==> src/rtl/vga_pattern_gen_if.sv <==
// VGA pattern generator video bundle: pattern controls in, timing and colour out.
// The generator side takes the master modport.
interface vga_pattern_gen_if #(
  parameter int COLOR_W = 4
);
  logic [2:0]         sw;
  logic [1:0]         mode;
  logic               h_sync;
  logic               v_sync;
  logic [COLOR_W-1:0] red;
  logic [COLOR_W-1:0] green;
  logic [COLOR_W-1:0] blue;
  logic               active;
  logic               frame_start;
  logic [11:0]        pix_x;
  logic [11:0]        pix_y;

  modport master (
    input  sw, mode,
    output h_sync, v_sync, red, green, blue,
    output active, frame_start, pix_x, pix_y
  );

  modport slave (
    output sw, mode,
    input  h_sync, v_sync, red, green, blue,
    input  active, frame_start, pix_x, pix_y
  );
endinterface

==> src/rtl/vga_pattern_gen.sv <==
// VGA timing generator with four test patterns.
// Every output is registered one cycle behind the h/v counters.
module vga_pattern_gen #(
  parameter int H_ACTIVE = 640,
  parameter int H_FP     = 16,
  parameter int H_SYNC   = 96,
  parameter int H_BP     = 48,
  parameter int V_ACTIVE = 480,
  parameter int V_FP     = 10,
  parameter int V_SYNC   = 2,
  parameter int V_BP     = 33,
  parameter int COLOR_W  = 4,
  parameter bit SYNC_POL = 1'b0
) (
  input logic            clk,
  input logic            rst,
  vga_pattern_gen_if.master vid
);
  localparam int H_TOTAL = H_ACTIVE + H_FP + H_SYNC + H_BP;
  localparam int V_TOTAL = V_ACTIVE + V_FP + V_SYNC + V_BP;

  localparam logic [11:0] H_LAST = 12'(H_TOTAL - 1);
  localparam logic [11:0] V_LAST = 12'(V_TOTAL - 1);
  localparam logic [11:0] H_VIS  = 12'(H_ACTIVE);
  localparam logic [11:0] V_VIS  = 12'(V_ACTIVE);
  localparam logic [11:0] HS_BEG = 12'(H_ACTIVE + H_FP);
  localparam logic [11:0] HS_END = 12'(H_ACTIVE + H_FP + H_SYNC);
  localparam logic [11:0] VS_BEG = 12'(V_ACTIVE + V_FP);
  localparam logic [11:0] VS_END = 12'(V_ACTIVE + V_FP + V_SYNC);

  logic [11:0] h;
  logic [11:0] v;
  logic [2:0]  sw_s;
  logic [1:0]  mode_s;

  logic h_end;
  logic v_end;
  logic vis;
  logic hs_on;
  logic vs_on;

  assign h_end = (h == H_LAST);
  assign v_end = (v == V_LAST);
  assign vis   = (h < H_VIS) && (v < V_VIS);
  assign hs_on = (h >= HS_BEG) && (h < HS_END);
  assign vs_on = (v >= VS_BEG) && (v < VS_END);

  logic [14:0]        h8;
  logic [2:0]         bar;
  logic [COLOR_W-1:0] grad;
  logic               tile;

  assign h8   = {h, 3'b000};
  assign bar  = 3'(h8 / 15'(H_ACTIVE));
  assign grad = COLOR_W'(h >> 6);
  assign tile = h[5] ^ v[5];

  logic [COLOR_W-1:0] sr, sg, sb;
  logic [COLOR_W-1:0] r_n, g_n, b_n;

  assign sr = {COLOR_W{sw_s[2]}};
  assign sg = {COLOR_W{sw_s[1]}};
  assign sb = {COLOR_W{sw_s[0]}};

  always_comb begin
    r_n = '0;
    g_n = '0;
    b_n = '0;
    unique case (mode_s)
      2'd0: begin
        r_n = sr;
        g_n = sg;
        b_n = sb;
      end
      2'd1: begin
        r_n = {COLOR_W{bar[2]}};
        g_n = {COLOR_W{bar[1]}};
        b_n = {COLOR_W{bar[0]}};
      end
      2'd2: begin
        r_n = tile ? '0 : sr;
        g_n = tile ? '0 : sg;
        b_n = tile ? '0 : sb;
      end
      2'd3: begin
        r_n = grad & sr;
        g_n = grad & sg;
        b_n = grad & sb;
      end
    endcase
  end

  always_ff @(posedge clk) begin
    if (rst) begin
      h               <= '0;
      v               <= '0;
      sw_s            <= '0;
      mode_s          <= '0;
      vid.h_sync      <= ~SYNC_POL;
      vid.v_sync      <= ~SYNC_POL;
      vid.red         <= '0;
      vid.green       <= '0;
      vid.blue        <= '0;
      vid.active      <= 1'b0;
      vid.frame_start <= 1'b0;
      vid.pix_x       <= '0;
      vid.pix_y       <= '0;
    end else begin
      if (h_end) begin
        h <= '0;
        v <= v_end ? '0 : v + 12'd1;
      end else begin
        h <= h + 12'd1;
      end
      // Latch pattern controls on the very last pixel so a frame never mixes
      if (h_end && v_end) begin
        sw_s   <= vid.sw;
        mode_s <= vid.mode;
      end
      vid.h_sync      <= hs_on ? SYNC_POL : ~SYNC_POL;
      vid.v_sync      <= vs_on ? SYNC_POL : ~SYNC_POL;
      vid.red         <= vis ? r_n : '0;
      vid.green       <= vis ? g_n : '0;
      vid.blue        <= vis ? b_n : '0;
      vid.active      <= vis;
      vid.frame_start <= (h == 12'd0) && (v == 12'd0);
      vid.pix_x       <= h;
      vid.pix_y       <= v;
    end
  end
endmodule

==> src/flat_wrapper.sv <==
// flat-port wrapper written by rule: the top's interface ports become plain ports
module vga_pattern_gen_flat 
#(
  parameter int H_ACTIVE = 640,
  parameter int H_FP     = 16,
  parameter int H_SYNC   = 96,
  parameter int H_BP     = 48,
  parameter int V_ACTIVE = 480,
  parameter int V_FP     = 10,
  parameter int V_SYNC   = 2,
  parameter int V_BP     = 33,
  parameter int COLOR_W  = 4,
  parameter bit SYNC_POL = 1'b0
)
  (clk, rst, vid_sw, vid_mode, vid_h_sync, vid_v_sync, vid_red, vid_green, vid_blue, vid_active, vid_frame_start, vid_pix_x, vid_pix_y);
  vga_pattern_gen_if #(.COLOR_W(COLOR_W)) vid_i ();
  input logic clk;
  input logic rst;
  input wire logic [$bits(vid_i.sw)-1:0] vid_sw;
  input wire logic [$bits(vid_i.mode)-1:0] vid_mode;
  output wire logic [$bits(vid_i.h_sync)-1:0] vid_h_sync;
  output wire logic [$bits(vid_i.v_sync)-1:0] vid_v_sync;
  output wire logic [$bits(vid_i.red)-1:0] vid_red;
  output wire logic [$bits(vid_i.green)-1:0] vid_green;
  output wire logic [$bits(vid_i.blue)-1:0] vid_blue;
  output wire logic [$bits(vid_i.active)-1:0] vid_active;
  output wire logic [$bits(vid_i.frame_start)-1:0] vid_frame_start;
  output wire logic [$bits(vid_i.pix_x)-1:0] vid_pix_x;
  output wire logic [$bits(vid_i.pix_y)-1:0] vid_pix_y;
  assign vid_i.sw = vid_sw;
  assign vid_i.mode = vid_mode;
  assign vid_h_sync = vid_i.h_sync;
  assign vid_v_sync = vid_i.v_sync;
  assign vid_red = vid_i.red;
  assign vid_green = vid_i.green;
  assign vid_blue = vid_i.blue;
  assign vid_active = vid_i.active;
  assign vid_frame_start = vid_i.frame_start;
  assign vid_pix_x = vid_i.pix_x;
  assign vid_pix_y = vid_i.pix_y;
  vga_pattern_gen #(.H_ACTIVE(H_ACTIVE), .H_FP(H_FP), .H_SYNC(H_SYNC), .H_BP(H_BP), .V_ACTIVE(V_ACTIVE), .V_FP(V_FP), .V_SYNC(V_SYNC), .V_BP(V_BP), .COLOR_W(COLOR_W), .SYNC_POL(SYNC_POL)) u_core (.clk(clk), .rst(rst), .vid(vid_i));
endmodule
==> config.mk <==
export PLATFORM = ihp-sg13g2
export DESIGN_NAME = vga_pattern_gen_flat
export DESIGN_NICKNAME = d
export VERILOG_FILES = /design/src/rtl/vga_pattern_gen_if.sv /design/src/rtl/vga_pattern_gen.sv /design/src/flat_wrapper.sv
export SDC_FILE = /design/constraint.sdc
export NUM_CORES = 1
export LEC_CHECK = 0
export ABC_AREA = 1
export BUFFER_PORTS_ARGS = -buffer_cell sg13g2_buf_2
export CAP_MARGIN = 20
export CORE_ASPECT_RATIO = 1.25
export CORE_MARGIN = 20
export CORE_UTILIZATION = 39
export DETAILED_ROUTE_END_ITERATION = 8
export RECOVER_POWER = 100
export SLEW_MARGIN = 40
export SYNTH_ARGS = -nofsm -noshare
export SYNTH_HDL_FRONTEND = slang
export SYNTH_SLANG_ARGS = --single-unit
==> constraint.sdc <==
create_clock -name clk -period 3.25 [get_ports clk]
set_input_delay 0.1625 -clock clk [delete_from_list [all_inputs] [get_ports clk]]
set_output_delay 0.1625 -clock clk [all_outputs]
set_load 0.01 [all_outputs]
# Word-level counts from Yosys, hierarchy flattened

Index checks and enable logic that the tools add are counted.

Mux-type cells: 9
Bitwise logic cells: 5
Div/mod/pow operators: 1
Equality and inequality tests: 5
Magnitude comparators: 6
$add $sub $neg: 2
Reductions and logical operators: 10

Operators with widths:

| cell                     | count |
|---|---|
| $pmux W4 S4              | 3 |
| $add A12 B1 Y12 const B  | 2 |
| $eq A12 B10 Y1 const B   | 2 |
| $logic_not A12 Y1        | 2 |
| $lt A12 B10 Y1 const B   | 2 |
| $lt A12 B9 Y1 const B    | 2 |
| $div A15 B10 Y15 const B | 1 |
| $and A4 B4 Y4            | 3 |
| $ge A12 B10 Y1 const B   | 1 |
| $ge A12 B9 Y1 const B    | 1 |
| $mux W12                 | 1 |
| $mux W4                  | 3 |
| $logic_and A1 B1 Y1      | 5 |
| $eq A2 B2 Y1 const B     | 2 |
| $reduce_or A2 Y1         | 2 |
| $eq A2 B1 Y1 const B     | 1 |
| $logic_not A2 Y1         | 1 |
| $mux W1                  | 2 |
| $not A1 Y1               | 1 |
| $xor A1 B1 Y1            | 1 |

Logic and storage cells: 51
Output and inout bits: 40
Bits of input ports: 7
Bits in registers: 69

# Longest topological paths before layout

Gate-level depths: netlist of the first run.

Depth in word-level cells: 4
Gate-level depth with buffers: 21
Depth with buffers taken out: 20

# Worst setup path before layout of the first run

OpenSTA, ideal clock, no wires.

Path type: register to register
Start: reg u_core.h[9]
End: reg u_core.v[11]
Clock period less this slack: 1.560 ns
Buffers on the path: 1
Arrival time: 1.436 ns
Cell stages (with the launch flop): 17
Required time: 3.127 ns
Setup time: 0.123 ns
Setup slack: 1.690 ns
Path through: dfrbpq_1 inv_4 nor2_2 nand3_1 nor4_2 and2_1 buf_8 nand4_1 nor2_2 nand3_1 nor2_1 nand3_1 nor2_2 nand2_2 inv_2 o21ai_1 a21oi_1

Word-level cells in the longest chain between the ends: 1

Ends and longest elaborated chain:

| what                     | RTL line               | text |
|---|---|---|
| start: declaration       | vga_pattern_gen.sv:31  | `logic [11:0] h;` |
| start signal: assignment | vga_pattern_gen.sv:113 | `h <= h + 12'd1;` |
| $eq A12 B10 Y1           | vga_pattern_gen.sv:42  | `assign h_end = (h == H_LAST);` |
| end signal: assignment   | vga_pattern_gen.sv:111 | `v <= v_end ? '0 : v + 12'd1;` |
| end: declaration         | vga_pattern_gen.sv:32  | `logic [11:0] v;` |

No other way between the ends.
A chain may end at the register's enable or synchronous reset.

# Worst setup path in the final report of the first run

Start: reg u_core.h[8]
End: reg, netlist name u_core.vid.blue[0]

Word-level cells in the longest chain between the ends: 4
Elaborated cells on any way between the ends: 6
Those cells by class: div: 1; order compare: 1; mux: 1; bitwise: 1; reduce/logical: 2

Ends and longest elaborated chain:

| what |
|---|
| parallel branches: the longest is 4 deep, another holds $div A15 B10 Y15 |

Parallel ways; which one is timed is not known.

==> results of run 1 <==
metrics by stage:
| stage | cell area (µm²) | instances |
|---|---|---|
| after CTS | 7042 | 495 |
| after floorplan | 6182 | 419 |
| after global placement | 6574 | 466 |
| after detailed placement | 6574 | 466 |
| after global routing | 6920 | 495 |
| final | 6920 | 495 |
path summary, 6_finish.rpt:
check        depth (start not counted)            endpoint
max                                 20  u_core.vid.blue[0]
min                                  3    u_core.mode_s[0]
max reg2reg                         20  u_core.vid.blue[0]
min reg2reg                          1         u_core.h[0]
area by class of cell:
class                           instances  area, µm²
Fill cell                             896       7305
Sequential cell                        69       3380
Multi-Input combinational cell        224       1887
Tie cell                               69      500.8
Timing Repair Buffer                   57      431.8
Clock buffer                           17      391.9
Inverter                               48      268.5
Clock inverter                         11      59.88
power breakdown:
group	switching (mW)	total, mW	internal (mW)
registers	0.00165	1.15	1.15
clock network	0.236	0.617	0.381
logic	0.0227	0.0320	0.00924
routing by layer:
metal   track usage  up-vias  part of all wire
Metal1            -     1391                 -
Metal3      0.07681       57              0.37
Metal5            0        -                 0
Metal2       0.1578     1131              0.59
Metal4    0.0007106        0             0.034
tightest hold or removal path: cells and delay by family:
family	cells	cell delay, ns
AOI/OAI and AO/OA	2	0.12
buffers and inverters	1	0.06
sequential cells by signal, summed over array words and instances (netlist names), 2 cells and up:
name,cells
u_core.vid.pix_y,12
u_core.vid.green,4
u_core.h,12
u_core.v,12
u_core.vid.pix_x,12
u_core.mode_s,2
u_core.vid.blue,4
u_core.sw_s,3
u_core.vid.red,4
Yosys cell counts (all sizes together):
cell / instances / share of area
dfrbpq: 69 / 0.59
nor2: 59 / 0.078
nand2: 52 / 0.073
inv: 48 / 0.049
nor3: 33 / 0.053
a21oi: 20 / 0.032
nand3: 18 / 0.029
nor2b: 14 / 0.022
o21ai: 13 / 0.021
buf: 9 / 0.017
nand4: 6 / 0.011
nor4: 3 / 0.0077
nand3b: 2 / 0.0045
a22oi: 1 / 0.0019
and2: 1 / 0.0016
nand2b: 1 / 0.0016
tiehi: 1 / 0.0013
xnor2: 1 / 0.0026
logic make-up after synthesis:
kind of cell	count (synthesis)	share of synthesized area
and+or+nand+nor	189	0.2810
other	1	0.001276
buffers and inverters	57	0.06635
DFF	69	0.5943
AOI/OAI and AO/OA	34	0.05454
xor gates and xnor gates	1	0.002552
==> impl_metrics.ini, run 1 <==
[critical_path]
start_kind = flip-flop
crit_type = flip-flop to flip-flop
worstPathArrival_ns = 2.24
cpMostUsedCell = nand2_1
cpMaxStageDelayCell = dfrbpq_1
ff2ff_setup_slack_ns = 1.22
path_max_fanout = 6
cp_num_buf_inv = 2
crit_required_ns = 3.47
cp_top_family = simple AND/OR/NAND/NOR gates
slowest_delay_ns = 0.21
crit_start = u_core.h[8]
r2r_start = u_core.h[8]
crit_chain = buf_1 -> inv_1 -> nand3_1 -> nand2_1 -> nand2_1 -> nand3_1 -> nand2_1 -> nand3_1 -> nand2_1 -> nand3_1 -> nand3_1 -> nand2_1 -> nand2_1 -> nand2_1 -> nand2_1 -> nand2_1 -> nand2_1 -> nand2_1 -> nor2b_1 -> nor2b_1
endpoint_kind = flip-flop

[yosys]
syn-mean-instance-area_um2 = 16.21
netlist_instances = 351
yosysSeqAreaShare = 0.5943
synth_cell_type_count = 24
synth_warnings = 1
ys_ff_latch = 69
syn_area_um2 = 5688

[route]
wl_metal3_um = 3702
wl_um = 9911
wire_per_inst_um = 20.02
wl_metal4_um = 340
final_antenna_net_count = 0
vias_per_cell = 5.210
drc = 0
dr.pass1.iters = 4
num_vias = 2579
drt-initial-drc-count = 102
wl_metal2_um = 5868

[place]
io_buffers = 46
pre_cts_slack_ns = 1.397
dp_hpwl_um = 7861
gp_congestion = 0.4839

[final_layout]
final_cell_mix = dfrbpq_1 (69), tiehi (69), nor2_1 (57), inv_1 (57), buf_1 (51)
nets = 493
drive_gt1_frac = 0.05859
insertedDiodeCount = 0
syn_to_final_growth_pct = 21.66
final_util = 0.4865

[clock_tree]
h-tree-depth = 4
clkTransAtPathRegs_ns = 0.03
ctsHoldBuffers = 1
cts_resized = 0
clockBufferDepth = 2
cts_buffers = 17
cts_tree = done
clk_latency_ns = 0.33
root_buffer = buf_4
clock_sinks = 69
post-cts-setup-buffers = 0

[timing]
tightest_slew_ns = 0.2769
clock_skew_ns = 0.004687
hold_ws_ns = 0.04254
final_max_slew_viol_count = 0
finalWorstSetupSlack_ns = 1.224
rsz0062_at_grt = no
fin_tns_setup_ns = 0
finalCriticalPeriod_ns = 2.026
drv_fanout = 1
fmax_mhz = 493.7
hold_viol = 0
max_slew_margin = 0.8896
setup_violations = 0
fin_crit_sh = 0.6233

[grt]
grt-ovfl-total = 0
grt_pass1_wl_um = 16110
antenna_found_initial = 0
grt_start_max_net_pins = 17
grt_pass1_vias = 2561
grt_use_total = 0.05639

[power_and_ir_drop]
p_leak_nw = 473.4
peakVddDrop_uv = 1727
cellPowerDensity_nw_per_um2 = 260.3
power_mw = 1.801

[hold_path]
hold_start = vid_mode[0]
hold_path.class = input pin to flip-flop

[die]
die_w_um = 148.0
die_area_um2 = 25910
die_h_um = 175.0
fp-row-count = 35
n_tap_cell = 0
ios = 47
initial_core_util = 0.3999
coreArea_um2 = 14220

[run_status]
violations = max-fanout violations
status = complete, but fails checks

[job]
maxCapViolations = 0
Note: power is estimated with default switching activity, not from simulation.
==> run 2: changes to the inputs <==
- clock period: 3.25 -> 2 ns (I/O delays scaled with it)
==> run 2 against run 1 <==
Effect of this change: the flow still finishes with violations (max-fanout violations); sequential power is 63% higher; sequential share of layout area is 0.87 points lower; sequential cell count stayed put; clock-buffer cell count stayed put; total power is 63% higher; critical endpoint is now u_core.vid.green[3].
==> impl_metrics.ini, run 2 (same netlist as run 1, synthesis figures left out) <==
[power_and_ir_drop]
p_leak_nw = 469.7
p_sw_mw = 0.4221
peakVddDrop_uv = 3973
cellPowerDensity_nw_per_um2 = 416.1
seqPwrFrac = 0.639
swShare = 0.1440
clkPwrFrac = 0.341
combPwrFrac = 0.020
internal-power_mw = 2.509

[critical_path]
ff2ff_setup_slack_ns = 0.17
cp_num_buf_inv = 0
cpMaxStageDelayCell = dfrbpq_1
slowest_delay_ns = 0.29
start_kind = flip-flop
crit_required_ns = 2.20
crit_chain = nand3_1 -> nand3_1 -> nand3_1 -> nand2_1 -> nand2b_1 -> nand2_1 -> nand3_1 -> nand3_1 -> nand3_1 -> nand2_1 -> nand2_1 -> a22oi_1 -> a21oi_1
cpMostUsedCell = nand3_1
endpoint_kind = flip-flop
crit_type = flip-flop to flip-flop
worstPathArrival_ns = 2.03
path_max_fanout = 7
cp_top_family = simple AND/OR/NAND/NOR gates

[clock_tree]
clockBufferDepth = 2
clk_latency_ns = 0.33
root_buffer = buf_4
cts_tree = done
cts_buffers = 17
clock_sinks = 69
h-tree-depth = 4
clkTransAtPathRegs_ns = 0.03

[place]
dp_hpwl_um = 7833
gp_congestion = 0.4808
pre_cts_slack_ns = 0.2213
io_buffers = 46

[timing]
hold_ws_ns = 0.3039
max_slew_margin = 0.8895
tightest_slew_ns = 0.2771
setup_violations = 0
finalWorstSetupSlack_ns = 0.1660
finalCriticalPeriod_ns = 1.834
clock_skew_ns = 0.004116
fmax_mhz = 545.3
final_max_slew_viol_count = 0
hold_viol = 0
rsz0062_at_grt = no
drv_fanout = 1
fin_tns_setup_ns = 0
fin_crit_sh = 0.9170

[final_layout]
insertedDiodeCount = 0
drive_gt1_frac = 0.08400
nets = 498
final_cell_mix = dfrbpq_1 (69), tiehi (69), nor2_1 (55)
syn_to_final_growth_pct = 23.86
final_util = 0.4953

[run_status]
violations = max-fanout violations
status = complete, but fails checks

[route]
wl_um = 9928
drc = 0
wire_per_inst_um = 19.86
num_vias = 2580
vias_per_cell = 5.160
dr.pass1.iters = 4
final_antenna_net_count = 0
drt-initial-drc-count = 106

[die]
die_w_um = 148.0
ios = 47
die_h_um = 175.0
initial_core_util = 0.3999
fp-row-count = 35
coreArea_um2 = 14220
die_area_um2 = 25910
n_tap_cell = 0

[grt]
grt_pass1_vias = 2575
grt_pass1_wl_um = 15700
grt_start_max_net_pins = 17
grt-ovfl-total = 0
grt_use_total = 0.05476
antenna_found_initial = 0

[hold_path]
hold_path.class = flip-flop to flip-flop

[job]
maxCapViolations = 0
run 2: changes by cell type in the layout (fill, tap and decap cells not counted):
cell           change
nor2_2             +2
dlygate4sd3_1      +5
nand2_1            -7
nand2_2            +7
inv_4              +1
inv_2              +3
nor2_1             -2
inv_1              -4
run 2: what timing repair did:
item	4_1_cts	5_1_grt
endpoints found under the hold margin	9	0
resized for setup	0	0
setup buffers	0	0
hold buffers	6	0
run 2: per-stage QoR:
stage	instance area (µm²)	cells	total power [mW]
5_1_grt	7045	500	3.024
6_report	7045	500	2.932
4_1_cts	7123	500	2.955
3_5_place_dp	6574	466	1.943
3_3_place_gp	6574	466	1.943
2_1_floorplan	6182	419	1.926
run 2: layout make-up:
| class | instances | area, µm² |
|---|---|---|
| clock inverter | 11 | 59.88 |
| clock buffer | 17 | 391.9 |
| timing repair buffer | 62 | 513.5 |
| fill | 875 | 7180 |
| tie | 69 | 500.8 |
| multi-input combinational | 224 | 1920 |
| sequential | 69 | 3380 |
| inverter | 48 | 279.4 |
run 2: worst paths after layout:
kind / startpoint / endpoint / cells past startpoint
max: u_core.h[8] / u_core.vid.green[3] / 13
min reg2reg: u_core.h[1] / u_core.vid.pix_x[1] / 1
min: u_core.h[1] / u_core.vid.pix_x[1] / 1
max reg2reg: u_core.h[8] / u_core.vid.green[3] / 13
run 2: power groups by stage:
stage / registers [mW] / logic, mW / clock network (mW)
CTS: 1.87 / 0.0584 / 1.02
finish: 1.87 / 0.0585 / 1.00
detailed placement: 1.89 / 0.0508 / 0
floorplan: 1.89 / 0.0331 / 0
global placement: 1.89 / 0.0507 / 0
global route: 1.87 / 0.0659 / 1.09
run 2: routing by layer:
metal   share of wire  vias up  wire, µm  GRT usage
Metal4          0.033        0       329   0.001599
Metal2           0.58     1101      5807     0.1508
Metal5              0        -         0          0
Metal1              -     1414         -          -
Metal3           0.38       65      3790    0.07571
